## config.mk

```make
export PLATFORM = asap7
export DESIGN_NAME = serial_add_ctrl
export DESIGN_NICKNAME = d
export VERILOG_FILES = /design/src/rtl/serial_add_pkg.sv /design/src/rtl/full_adder_bit.sv /design/src/rtl/serial_add_ctrl.sv
export SDC_FILE = /design/constraint.sdc
export NUM_CORES = 1
export LEC_CHECK = 0
export BUFFER_PORTS_ARGS = -buffer_cell BUFx2_ASAP7_75t_R
export CAP_MARGIN = 30
export CELL_PAD_IN_SITES_DETAIL_PLACEMENT = 0
export CELL_PAD_IN_SITES_GLOBAL_PLACEMENT = 2
export CORE_UTILIZATION = 37
export CORNER = BC
export DETAILED_ROUTE_END_ITERATION = 16
export GPL_TIMING_DRIVEN = 1
export MAX_ROUTING_LAYER = M5
export PLACE_DENSITY_LB_ADDON = 0.3
export SLEW_MARGIN = 0
export SYNTH_ARGS = -nofsm -noshare
export SYNTH_HDL_FRONTEND = slang
export SYNTH_SLANG_ARGS = --single-unit
```

## constraint.sdc

```tcl
# times in ps, capacitances in fF
create_clock -name clk -period 210 [get_ports clk]
set_clock_uncertainty 20 [all_clocks]
set_input_delay 0 -clock clk [delete_from_list [all_inputs] [get_ports clk]]
set_output_delay 0 -clock clk [all_outputs]
set_load 2 [all_outputs]
```

## src/rtl/serial_add_pkg.sv

```systemverilog
// Shared constants for the bit-serial adder controller: state encoding and default width.
package serial_add_pkg;

  localparam int SERIAL_ADD_WIDTH = 8;

  localparam logic [1:0] ST_IDLE = 2'd0;
  localparam logic [1:0] ST_ADD  = 2'd1;
  localparam logic [1:0] ST_DONE = 2'd2;

endpackage

```

## src/rtl/full_adder_bit.sv

```systemverilog
// Purely combinational 1-bit full-adder slice used by the serial adder controller.
module full_adder_bit (
  input  logic a_i,
  input  logic b_i,
  input  logic ci_i,
  output logic s_o,
  output logic co_o
);

  assign s_o  = a_i ^ b_i ^ ci_i;
  assign co_o = (a_i & b_i) | (a_i & ci_i) | (b_i & ci_i);

endmodule

```

## src/rtl/serial_add_ctrl.sv

```systemverilog
// Bit-serial adder controller: one full-adder slice, LSB-first, WIDTH cycles per add.
// Define SERIAL_ADD_OVF_EN to add the registered signed-overflow output ovf.
module serial_add_ctrl
  import serial_add_pkg::*;
#(
  parameter int WIDTH = SERIAL_ADD_WIDTH,
  parameter int CNT_W = $clog2(WIDTH + 1)
) (
  input  logic             clk,
  input  logic             rst,
  input  logic             start,
  input  logic [WIDTH-1:0] a_in,
  input  logic [WIDTH-1:0] b_in,
  input  logic             cin,
  output logic             ready,
  output logic             busy,
  output logic             done,
  output logic [WIDTH-1:0] sum_out,
  output logic             cout
`ifdef SERIAL_ADD_OVF_EN
  ,
  output logic             ovf
`endif
);

  logic [1:0]       state_q, state_d;
  logic [WIDTH-1:0] aShift_q, aShift_d;
  logic [WIDTH-1:0] bShift_q, bShift_d;
  logic [WIDTH-1:0] sumShift_q, sumShift_d;
  logic             carry_q, carry_d;
  logic [CNT_W-1:0] cnt_q, cnt_d;
  logic [WIDTH-1:0] sumOut_q, sumOut_d;
  logic             cout_q, cout_d;
`ifdef SERIAL_ADD_OVF_EN
  logic             ovf_q, ovf_d;
`endif

  logic             faSum;
  logic             faCarry;
  logic             lastBit;
  logic [WIDTH-1:0] sumNext;

  full_adder_bit uFa (
    .a_i  (aShift_q[0]),
    .b_i  (bShift_q[0]),
    .ci_i (carry_q),
    .s_o  (faSum),
    .co_o (faCarry)
  );

  assign lastBit = (cnt_q == CNT_W'(WIDTH - 1));
  assign sumNext = {faSum, sumShift_q[WIDTH-1:1]};

  // Result registers only move on the final ADD cycle, so they stay stable across the next add.
  always_comb begin
    state_d    = state_q;
    aShift_d   = aShift_q;
    bShift_d   = bShift_q;
    sumShift_d = sumShift_q;
    carry_d    = carry_q;
    cnt_d      = cnt_q;
    sumOut_d   = sumOut_q;
    cout_d     = cout_q;
`ifdef SERIAL_ADD_OVF_EN
    ovf_d      = ovf_q;
`endif
    case (state_q)
      ST_IDLE: begin
        if (start) begin
          aShift_d   = a_in;
          bShift_d   = b_in;
          carry_d    = cin;
          cnt_d      = '0;
          sumShift_d = '0;
          state_d    = ST_ADD;
        end
      end
      ST_ADD: begin
        aShift_d   = aShift_q >> 1;
        bShift_d   = bShift_q >> 1;
        sumShift_d = sumNext;
        carry_d    = faCarry;
        cnt_d      = cnt_q + CNT_W'(1);
        if (lastBit) begin
          sumOut_d = sumNext;
          cout_d   = faCarry;
`ifdef SERIAL_ADD_OVF_EN
          // carry_q is the carry into the MSB on this last cycle
          ovf_d    = carry_q ^ faCarry;
`endif
          state_d  = ST_DONE;
        end
      end
      ST_DONE: state_d = ST_IDLE;
      default: state_d = ST_IDLE;
    endcase
  end

  always_ff @(posedge clk) begin
    if (rst) begin
      state_q    <= ST_IDLE;
      aShift_q   <= '0;
      bShift_q   <= '0;
      sumShift_q <= '0;
      carry_q    <= 1'b0;
      cnt_q      <= '0;
      sumOut_q   <= '0;
      cout_q     <= 1'b0;
`ifdef SERIAL_ADD_OVF_EN
      ovf_q      <= 1'b0;
`endif
    end else begin
      state_q    <= state_d;
      aShift_q   <= aShift_d;
      bShift_q   <= bShift_d;
      sumShift_q <= sumShift_d;
      carry_q    <= carry_d;
      cnt_q      <= cnt_d;
      sumOut_q   <= sumOut_d;
      cout_q     <= cout_d;
`ifdef SERIAL_ADD_OVF_EN
      ovf_q      <= ovf_d;
`endif
    end
  end

  assign ready   = (state_q == ST_IDLE);
  assign busy    = (state_q == ST_ADD);
  assign done    = (state_q == ST_DONE);
  assign sum_out = sumOut_q;
  assign cout    = cout_q;
`ifdef SERIAL_ADD_OVF_EN
  assign ovf     = ovf_q;
`endif

endmodule

```

## asap7_excerpts/config.mk

```make
# Some lines of asap7/config.mk
# The design's config.mk overrides what is set with ?=.
export DONT_USE_CELLS          = *x1p*_ASAP7* *xp*_ASAP7*
export DONT_USE_CELLS          += SDF* ICG*
export IO_PLACER_H             ?= M4
export IO_PLACER_V             ?= M5
export PLACE_DENSITY ?= 0.60
export MIN_ROUTING_LAYER       ?= M2
export MIN_CLK_ROUTING_LAYER   ?= M4
export MAX_ROUTING_LAYER       ?= M7
```

## asap7_excerpts/tech.lef

```lef
# Some lines of asap7/lef/asap7_tech_1x_201209.lef
LAYER M2
  TYPE ROUTING ;
  DIRECTION HORIZONTAL ;
  WIDTH 0.018 ;
  PITCH 0.045 0.036 ;
END M2
LAYER M3
  TYPE ROUTING ;
  DIRECTION VERTICAL ;
  PITCH 0.036 ;
  WIDTH 0.018 ;
END M3
LAYER M4
  TYPE ROUTING ;
  DIRECTION HORIZONTAL ;
  PITCH 0.048 ;
  WIDTH 0.024 ;
END M4
LAYER M5
  TYPE ROUTING ;
  DIRECTION VERTICAL ;
  PITCH 0.048 ;
  WIDTH 0.024 ;
END M5
LAYER M6
  TYPE ROUTING ;
  DIRECTION HORIZONTAL ;
  PITCH 0.064 ;
  WIDTH 0.032 ;
END M6
LAYER M7
  TYPE ROUTING ;
  DIRECTION VERTICAL ;
  PITCH 0.064 ;
  WIDTH 0.032 ;
  TYPE ROUTING ;
  DIRECTION VERTICAL ;
END M7
# Some lines of asap7/lef/asap7sc7p5t_28_R_1x_220121a.lef
SITE asap7sc7p5t
  CLASS CORE ;
  SIZE 0.054 BY 0.270 ;
END asap7sc7p5t
```

## asap7_excerpts/setRC.tcl

```tcl
# Some lines of asap7/setRC.tcl
# Resistance in kohm and capacitance in fF, per um of wire. Final timing uses extracted values instead.
set_layer_rc -layer M2 -resistance 4.62311E-02 -capacitance 1.84542E-01
set_layer_rc -layer M3 -resistance 3.63251E-02 -capacitance 1.53955E-01
set_layer_rc -layer M4 -resistance 2.03083E-02 -capacitance 1.89434E-01
set_layer_rc -layer M5 -resistance 1.93005E-02 -capacitance 1.71593E-01
set_layer_rc -layer M6 -resistance 1.18619E-02 -capacitance 1.76146E-01
set_layer_rc -layer M7 -resistance 1.25311E-02 -capacitance 1.47030E-01
set_wire_rc -signal -resistance 3.23151E-02 -capacitance 1.73323E-01
set_wire_rc -clock -resistance 5.13971E-02 -capacitance 1.44549E-01
```

## asap7_excerpts/cells.lib

```liberty
/* Excerpt of the cell library that the flow read, with its values unchanged. It holds, for a
   selection of cell families, the type with the most instances after synthesis (run 1). Some cells
   of the worst setup path after layout (run 1) are included. Some of that path's arcs have their
   delay table, with only the index points near the path's slews and loads. Of an arc's conditions,
   only those that set its delay on the path are kept. Units and nominal conditions, the same in
   each file, are given once. Everything else is left out. */
/* asap7/lib/NLDM/asap7sc7p5t_AO_RVT_FF_nldm_211120.lib.gz */
library (asap7sc7p5t_AO_RVT_FF_nldm_211120) {
  delay_model : table_lookup;
  capacitive_load_unit (1,ff);
  leakage_power_unit : "1pW";
  time_unit : "1ps";
  voltage_unit : "1V";
  input_threshold_pct_fall : 50;
  input_threshold_pct_rise : 50;
  nom_temperature : 0;
  nom_voltage : 0.77;
  output_threshold_pct_fall : 50;
  output_threshold_pct_rise : 50;
  slew_lower_threshold_pct_fall : 10;
  slew_lower_threshold_pct_rise : 10;
  slew_upper_threshold_pct_fall : 90;
  slew_upper_threshold_pct_rise : 90;
  operating_conditions (PVT_0P77V_0C) {
    process : 1;
    temperature : 0;
    voltage : 0.77;
  }
  lu_table_template (delay_template_7x7_x1) {
    variable_1 : input_net_transition;
    variable_2 : total_output_net_capacitance;
  }
  cell (AOI221x1_ASAP7_75t_R) {
    area : 0.20412;
    leakage_power () {
      value : 61.2019;
    }
    pin (Y) {
      direction : output;
      function : "(!A1 * !B1 * !C) + (!A1 * !B2 * !C) + (!A2 * !B1 * !C) + (!A2 * !B2 * !C)";
      timing () {
        related_pin : "A2";
        timing_sense : negative_unate;
        timing_type : combinational;
        when : "(A1 * B1 * !B2 * !C)";
        cell_rise (delay_template_7x7_x1) {
          index_1 ("5, 10, 20");
          index_2 ("0.72, 1.44");
          values ( \
            "10.6169, 13.3756", \
            "11.7199, 14.4896", \
            "13.447, 16.3875" \
          );
        }
      }
    }
    pin (A1) {
      direction : input;
      capacitance : 0.975663;
    }
    pin (A2) {
      direction : input;
      capacitance : 0.929709;
    }
    pin (B1) {
      direction : input;
      capacitance : 0.978058;
    }
    pin (B2) {
      direction : input;
      capacitance : 0.937198;
    }
    pin (C) {
      direction : input;
      capacitance : 0.953341;
    }
  }
}
/* asap7/lib/NLDM/asap7sc7p5t_INVBUF_RVT_FF_nldm_220122.lib.gz */
library (asap7sc7p5t_INVBUF_RVT_FF_nldm_211120) {
  lu_table_template (delay_template_7x7_x1) {
    variable_1 : input_net_transition;
    variable_2 : total_output_net_capacitance;
  }
  cell (BUFx2_ASAP7_75t_R) {
    area : 0.0729;
    pin (Y) {
      direction : output;
      function : "A";
      timing () {
        related_pin : "A";
        timing_sense : positive_unate;
        timing_type : combinational;
        cell_rise (delay_template_7x7_x1) {
          index_1 ("10, 20, 40");
          index_2 ("1.44, 2.88");
          values ( \
            "14.375, 16.6819", \
            "17.1077, 19.4002", \
            "20.8177, 23.184" \
          );
        }
      }
    }
    pin (A) {
      direction : input;
      capacitance : 0.577042;
    }
  }
  cell (BUFx3_ASAP7_75t_R) {
    area : 0.08748;
    pin (Y) {
      direction : output;
      function : "A";
      timing () {
        related_pin : "A";
        timing_sense : positive_unate;
        timing_type : combinational;
        cell_fall (delay_template_7x7_x1) {
          index_1 ("40, 80");
          index_2 ("5.76, 11.52");
          values ( \
            "26.0286, 30.9357", \
            "32.795, 37.8172" \
          );
        }
      }
    }
    pin (A) {
      direction : input;
      capacitance : 0.693513;
    }
  }
  cell (INVx1_ASAP7_75t_R) {
    area : 0.04374;
    leakage_power () {
      value : 32.6162;
    }
    pin (Y) {
      direction : output;
      function : "!A";
    }
    pin (A) {
      direction : input;
      capacitance : 0.683716;
    }
  }
}
/* asap7/lib/NLDM/asap7sc7p5t_OA_RVT_FF_nldm_211120.lib.gz */
library (asap7sc7p5t_OA_RVT_FF_nldm_211120) {
  lu_table_template (delay_template_7x7_x1) {
    variable_1 : input_net_transition;
    variable_2 : total_output_net_capacitance;
  }
  cell (OA21x2_ASAP7_75t_R) {
    area : 0.10206;
    leakage_power () {
      value : 118.393;
    }
    pin (Y) {
      direction : output;
      function : "(A1 * B) + (A2 * B)";
    }
    pin (A1) {
      direction : input;
      capacitance : 0.618357;
    }
    pin (A2) {
      direction : input;
      capacitance : 0.64849;
    }
    pin (B) {
      direction : input;
      capacitance : 0.636321;
    }
  }
  cell (OAI21x1_ASAP7_75t_R) {
    area : 0.11664;
    pin (Y) {
      direction : output;
      function : "(!A1 * !A2) + (!B)";
      timing () {
        related_pin : "B";
        timing_sense : negative_unate;
        timing_type : combinational;
        when : "(!A1 * A2)";
        cell_fall (delay_template_7x7_x1) {
          index_1 ("10, 20");
          index_2 ("11.52, 23.04");
          values ( \
            "29.6751, 52.5956", \
            "32.652, 55.5896" \
          );
        }
      }
    }
    pin (A1) {
      direction : input;
      capacitance : 1.23921;
    }
    pin (A2) {
      direction : input;
      capacitance : 1.07892;
    }
    pin (B) {
      direction : input;
      capacitance : 1.37889;
    }
  }
}
/* asap7/lib/NLDM/asap7sc7p5t_SIMPLE_RVT_FF_nldm_211120.lib.gz */
library (asap7sc7p5t_SIMPLE_RVT_FF_nldm_250407) {
  cell (NAND2x1_ASAP7_75t_R) {
    area : 0.08748;
    cell_leakage_power : 73.0228;
    leakage_power () {
      value : 73.0228;
    }
    pin (Y) {
      direction : output;
      function : "(!A) + (!B)";
    }
    pin (A) {
      direction : input;
      capacitance : 1.07898;
    }
    pin (B) {
      direction : input;
      capacitance : 1.08055;
    }
  }
}
/* asap7/lib/NLDM/asap7sc7p5t_SEQ_RVT_FF_nldm_220123.lib */
library (asap7sc7p5t_SEQ_RVT_FF_nldm_220123) {
  lu_table_template (delay_template_7x7) {
    variable_1 : input_net_transition;
    variable_2 : total_output_net_capacitance;
  }
  cell (DFFHQNx1_ASAP7_75t_R) {
    area : 0.2916;
    leakage_power () {
      value : 150.698;
    }
    pin (QN) {
      direction : output;
      function : "IQN";
      timing () {
        related_pin : "CLK";
        timing_sense : non_unate;
        timing_type : rising_edge;
        cell_rise (delay_template_7x7) {
          index_1 ("20, 40, 80");
          index_2 ("1.44, 2.88");
          values ( \
            "41.225, 46.6707", \
            "44.9369, 50.3807", \
            "49.7606, 55.2055" \
          );
        }
      }
    }
    pin (CLK) {
      direction : input;
      capacitance : 0.52201;
    }
    pin (D) {
      direction : input;
      capacitance : 0.62135;
    }
    ff (IQN,IQNN) {
      clocked_on : "CLK";
      next_state : "!D";
    }
  }
}
```

Use of the excerpt's cells after synthesis (run 1) --
Instances and area:
- DFFHQNx1 | count 39, area of all instances 11.372 um2
- INVx1 | count 28, area of all instances 1.225 um2
- NAND2x1 | count 23, area of all instances 2.012 um2
- OA21x2 | count 17, area of all instances 1.735 um2
- AOI221x1 | count 14, area of all instances 2.858 um2
- BUFx2 | count 12, area of all instances 0.875 um2
- OAI21x1 | count 2, area of all instances 0.233 um2
- BUFx3 | count 2, area of all instances 0.175 um2
- types not in the excerpt (15) | count 54, area of all instances 5.788 um2
- all cells | count 191, area of all instances 26.273 um2

Cell delays on the worst setup path of the routed design (run 1) --
With extracted wires. A load is pins plus wire; the timer also models wire resistance, so a delay can differ from the table's value at that load.
Start of the path: path type register to register, launch clock arrival 40.0 ps
Arc by arc:
- DFFHQNx1 | arc CLK -> QN, edge in and out rise -> rise, wire delay to the input 0.0 ps, input slew 29.4 ps, fanout 3, load 2.38 fF, cell delay 46.4 ps
- BUFx3 | arc A -> Y, edge in and out rise -> rise, wire delay to the input 0.2 ps, input slew 23.3 ps, fanout 6, load 5.83 fF, cell delay 20.8 ps
- OAI21x1 | arc B -> Y, edge in and out rise -> fall, wire delay to the input 0.5 ps, input slew 15.5 ps, fanout 18, load 16.06 fF, cell delay 39.4 ps
- BUFx3 | arc A -> Y, edge in and out fall -> fall, wire delay to the input 1.9 ps, input slew 79.4 ps, fanout 7, load 7.71 fF, cell delay 34.1 ps
- AOI221x1 | arc A2 -> Y, edge in and out fall -> rise, wire delay to the input 0.9 ps, input slew 18.9 ps, fanout 1, load 0.94 fF, cell delay 14.1 ps
- BUFx2 | arc A -> Y, edge in and out rise -> rise, wire delay to the input 0.1 ps, input slew 21.8 ps, fanout 1, load 0.74 fF, cell delay 16.3 ps
End of the path: arrival 214.9 ps, data required time 223.2 ps, path slack 8.3 ps

==> impl_metrics.yaml, run 1 <==
floorplan:
  die_w_um: 10.4
  start_util: 0.388
  dieArea_sq_um: 109
  core_area_sq_um: 67.8
  rows: 30
  die_h_um: 10.4
  io_pins: 32
hold_path:
  hold_path.class: "in2reg"
setup_path:
  cp-start-kind: "register"
  crit_path_frequent_cell: "BUFx3"
  critPathMaxFanout: 18
  worst_path_largest_cell_delay_ps: 46
  crit_type: "reg2reg"
  path_delay_family: "buffers and inverters"
  critPathSlowestCell: "DFFHQNx1"
  critPathArrivalTime_ps: 215
  required_ps: 223
  crit_buf_inv: 3
  ff2ff_setup_slack_ps: 8
  cp_cell_sequence: "BUFx3 -> OAI21x1 -> BUFx3 -> AOI221x1 -> BUFx2"
  end_kind: "register"
synthesis:
  synth.net_count: 212
  synth_area_sq_um: 26.3
  syn_area_per_cell_sq_um: 0.138
  yosysWarningCount: 1
  ys_seq_area_frac: 0.433
  synth-seq-cells: 39
  yosys.area.top_type_share: 0.433
  ys_top_cells_by_area: "DFFHQNx1 (43%), AOI221x1 (11%), NAND2x1 (7.7%)"
  yosys.area.top_type: "DFFHQNx1"
  yosysUniqueCellTypes: 23
  synthCells: 191
pwr:
  cellLeakagePower_nw: 21.0
  irDropWorstVdd_v: 0.00482
  power.density_nw_per_um2: 17100
timing:
  setup_viol: 0
  rsz0062_at_grt: "false"
  clock.fmax_mhz: 4960
  period_share: 0.961
  holdWs_ps: 0.879
  hold_violations: 0
  min_period_ps: 202
  drv_slew: 0
  maxSlewHeadroom: 0.685
  tns_ps: 0
  worst_pin_slew_ps: 101
finish:
  fillers: 348
  antenna_cells: 0
  drive_gt1_frac: 0.557
  area_growth_pct: 38.3
  nets: 320
placement:
  io_buffers: 31
  hpwl_um: 337
  gp_congestion: 0.517
global_routing:
  grt_usage: 0.0794
  grt-ovfl-total: 0
  grt_max_degree: 22
  grt_pass1_vias: 2133
  grt_first_pass_wirelength_um: 888
clock_tree:
  cts_buffers: 5
  cts_tree: "built"
  clkTransAtPathRegs_ps: 29
  clk_latency_ps: 40
  cts_setup_buffers: 0
  cts_resized: 0
  cts_htree_levels: 2
  clock_path_buffers: 2
  hold_buffers: 75
  clk_root_buffer_cell: "BUFx2"
  cts_num_sinks: 39
routing:
  wl_m4_um: 22
  vias: 2046
  dr_wl_m3_um: 262
  wl_m2_um: 203
  wire_per_inst_um: 1.40
  viasPerCell: 5.68
  routed_wl_um: 505
  drc: 0
  antenna_left: 0
  initialDrtViolationCount: 37
  drtPass1Iterations: 3
status:
  outcome: "finished clean"
job:
  maxCapViolations: 0
==> layout by cell type, fill, tap and decap left out, drive strengths merged <==
cell	n
AO21	2
OR3	4
OA211	13
INV	31
AOI221	14
NAND2	23
DFFHQN	39
AND3	3
AO32	9
NAND3	1
AOI211	1
OR4	2
AND2	10
OA21	17
NOR2	5
BUF	123
OAI21	2
FA	1
==> cell families after synthesis <==
| group | share of synthesized area |
|---|---|
| buffers and inverters | 0.0988 |
| adder cells (fa/ha/maj) | 0.00777 |
| AO/OA/AOI/OAI | 0.295 |
| AND/OR/NAND/NOR | 0.166 |
| flip-flops | 0.433 |
==> stage by stage <==
| stage | utilization | total power, W | std cells | setup WS [ps] | area, sq um |
|---|---|---|---|---|---|
| 2_1_floorplan | - | 0.000377 | 191 | 15.8 | 26.3 |
| 3_3_place_gp | 0.442 | 0.000393 | 277 | 14.6 | 29.9 |
| 3_5_place_dp | 0.442 | 0.000394 | 277 | 11.5 | 29.9 |
| 4_1_cts | 0.536 | 0.000625 | 360 | 9.78 | 36.3 |
| 5_1_grt | 0.536 | 0.000639 | 360 | 1.72 | 36.3 |
| 6_report | 0.536 | 0.000622 | 360 | 8.28 | 36.3 |
==> where the power goes <==
| part | internal, W | total [W] | switching, W | leakage, nW |
|---|---|---|---|---|
| Clock | 0.000101 | 0.000203 | 0.000102 | 0.772 |
| Combinational | 0.0000648 | 0.000118 | 0.0000532 | 13.9 |
| Sequential | 0.000293 | 0.000301 | 0.00000785 | 6.35 |
==> area by class of cell <==
type                    count  area, sq um  share of cell area
clock buffers               6        0.802              0.0221
flip-flops and latches     39         11.4               0.313
multi-input cells         107         12.3               0.339
well taps                  60         1.75              0.0481
inverters                  29         1.28              0.0353
clock inverters             2        0.146             0.00401
repair buffers            117         8.69               0.239
==> final timing paths <==
check                                    to  cells past startpoint          start
worst min register to register   sum_out[3]                      2  sumShift_q[4]
worst min-delay path             state_q[0]                      4            rst
worst max register to register  bShift_q[5]                      5     state_q[1]
worst max-delay path            bShift_q[5]                      5     state_q[1]
==> sequential cells by signal, summed over array words and instances, names as in the netlist <==
name,cells
aShift_q,8
bShift_q,8
carry_q,1
cnt_q,4
cout,1
state_q,2
sumShift_q,7
sum_out,8
==> worst register-to-register path, delay by kind of cell (launching register included) <==
family | cells | stage delay [ps]
buf+inv | 3 | 73
flops | 1 | 46
compound gates | 2 | 55
==> cells in the mapped netlist, drive strengths merged <==
library cell / number
AND2: 10
AND3: 3
AO21: 2
AO32: 9
AOI211: 1
AOI221: 14
BUF: 16
DFFHQN: 39
FA: 1
INV: 29
NAND2: 23
NAND3: 1
NOR2: 5
OA21: 17
OA211: 13
OAI21: 2
OR3: 4
OR4: 2
==> metal layers <==
layer,part of all wire,track usage
M7,0,-
M6,0,-
M5,0.032,0.0177
M4,0.044,0.0218
M3,0.52,0.133
M2,0.40,0.122
Note: power is estimated with default switching activity, not from simulation.
==> run 2, diff against run 1 <==
--- a/config.mk
+++ b/config.mk
@@ -9,12 +9,14 @@
 export CAP_MARGIN = 30
 export CELL_PAD_IN_SITES_DETAIL_PLACEMENT = 0
 export CELL_PAD_IN_SITES_GLOBAL_PLACEMENT = 2
-export CORE_UTILIZATION = 37
+export CORE_UTILIZATION = 38
 export CORNER = BC
+export CTS_BUF_LIST = BUFx8_ASAP7_75t_R
 export DETAILED_ROUTE_END_ITERATION = 16
 export GPL_TIMING_DRIVEN = 1
 export MAX_ROUTING_LAYER = M5
 export PLACE_DENSITY_LB_ADDON = 0.3
+export SETUP_SLACK_MARGIN = 50.0
 export SLEW_MARGIN = 0
 export SYNTH_ARGS = -nofsm -noshare
 export SYNTH_HDL_FRONTEND = slang
==> run 2 against run 1 <==
  * Hold slack improved by 1.4 ps
  * Cell area up 11%
  * Critical endpoint is now cnt_q[3]
  * Flip-flop and latch count unchanged
  * Largest power group unchanged
  * Via count up 8.6%
  * Clock power is 24% higher
==> impl_metrics.yaml, run 2 (synthesis results as in run 1) <==
placement:
  hpwl_um: 312
  gp_congestion: 0.529
  io_buffers: 31
  placed_area_sq_um: 29.8
  placed_cells: 274
setup_path:
  end_kind: "register"
  critPathMaxFanout: 5
  cp-start-kind: "register"
  crit_type: "reg2reg"
  critPathArrivalTime_ps: 189
  crit_cells: 5
  path_delay_family: "simple AND/OR/NAND/NOR gates"
  worstSetupEndpoint: "cnt_q[3]"
  critPathLaunch: "cnt_q[0]"
  cp_cell_sequence: "OR3x1 -> OR4x1 -> BUFx6f -> OA211x2 -> NOR2x2"
  r2r_cells: 5
  r2r-start: "cnt_q[0]"
  required_ps: 218
  worst_path_largest_cell_delay_ps: 39
  reg2reg_to: "cnt_q[3]"
  ff2ff_setup_slack_ps: 30
  critPathSlowestCell: "DFFHQNx1"
  crit_buf_inv: 1
timing:
  setup_viol: 0
  drv_slew: 0
  tns_ps: 0
  clock.fmax_mhz: 5540
  rsz0062_at_grt: "true"
  worst_pin_slew_ps: 91.4
  hold_violations: 0
  period_share: 0.859
  holdWs_ps: 2.27
  min_period_ps: 180
  maxSlewHeadroom: 0.715
floorplan:
  die_w_um: 10.3
  dieArea_sq_um: 106
  io_pins: 32
  core_area_sq_um: 66.9
  die_h_um: 10.3
  rows: 30
  start_util: 0.393
job:
  maxCapViolations: 0
finish:
  fillers: 329
  final_cells: 380
  final_cell_mix: "BUFx2 (98), DFFHQNx1 (39), INVx1 (28), NAND2x1 (22), BUFx3 (18)"
  design_area_sq_um: 40.3
  final_common_cell: "BUFx2"
  area_growth_pct: 53.5
  regArea_sq_um: 11.4
  nets: 340
  drive_gt1_frac: 0.588
  multi_input_area_sq_um: 12.6
  final_core_util: 0.603
  antenna_cells: 0
global_routing:
  grt_pass1_vias: 2194
  grt_first_pass_wirelength_um: 963
  grt_max_degree: 22
  grt_usage: 0.0889
  grt-ovfl-total: 0
clock_tree:
  cts_tree: "built"
  cts_buffers: 5
  clk_root_buffer_cell: "BUFx8"
  clkTransAtPathRegs_ps: 12
  clk_latency_ps: 36
  cts_num_sinks: 39
  clock_path_buffers: 2
  cts_htree_levels: 2
routing:
  drc: 0
  vias: 2222
  viasPerCell: 5.85
  drtPass1Iterations: 3
  antenna_left: 0
  wire_per_inst_um: 1.56
  initialDrtViolationCount: 23
  routed_wl_um: 591
pwr:
  cellLeakagePower_nw: 26.4
  irDropWorstVdd_v: 0.00636
  power.density_nw_per_um2: 17200
status:
  outcome: "finished clean"
hold_path:
  hold_path.class: "in2reg"
[run 2: cell count changes in the layout (fill, tap and decap cells not counted), sizes merged]
cell,previous run,this run
BUF,123,143
INV,31,30
OAI21,2,3
[run 2: area by class of cell]
type,instances,share of cell area
Clock inverter,1,0.00108
Timing Repair Buffer,136,0.297
Clock buffer,7,0.0304
Inverter,29,0.0336
Tap cell,60,0.0434
Sequential cell,39,0.282
Multi-Input combinational cell,108,0.312
[run 2: through the flow]
step / worst slack (ps) / power (W)
finish: 29.5 / 0.000694
global route: 26.8 / 0.000706
CTS: 29.8 / 0.000685
detailed placement: 14.0 / 0.000393
global placement: 16.3 / 0.000392
floorplan: 18.8 / 0.000379
[run 2: power breakdown]
group	internal (W)	leakage, nW	switching [W]
logic	0.0000797	18.9	0.0000587
clock network	0.000152	1.08	0.000100
registers	0.000296	6.35	0.00000777
[run 2: tightest hold or removal path, stage by stage]
cell and delay, ps:
BUFx2 10, BUFx2 12, BUFx2 12, BUFx3 22
AOI211x1 10
[run 2: repair_timing]
item / 4_1_cts / 5_1_grt
pin swaps: 23 / 9
hold buffers: 68 / 0
setup buffers: 19 / 3
gates cloned: 7 / 1
gates resized for setup: 27 / 18
hold endpoints to repair: 30 / 0
endpoints found under the setup margin: 41 / 40
[run 2: per-layer routing]
layer  vias up  track usage  wire, um
M7           -            -         0
M6           0            -         0
M5           0       0.0191        16
M4          21       0.0240        39
M3          90        0.154       316
M2        1198        0.132       219
M1         913            -         -
[run 2: how the worst min path moves through the flow]
stage	from	to	slack, ps	cells after the start
floorplan	a_in[5]	aShift_q[5]	-12	2
global placement	a_in[2]	aShift_q[2]	2	3
detailed placement	b_in[5]	bShift_q[5]	2	3
CTS	rst	aShift_q[4]	2	5
global route	rst	aShift_q[4]	3	5
finish	rst	aShift_q[4]	2	5
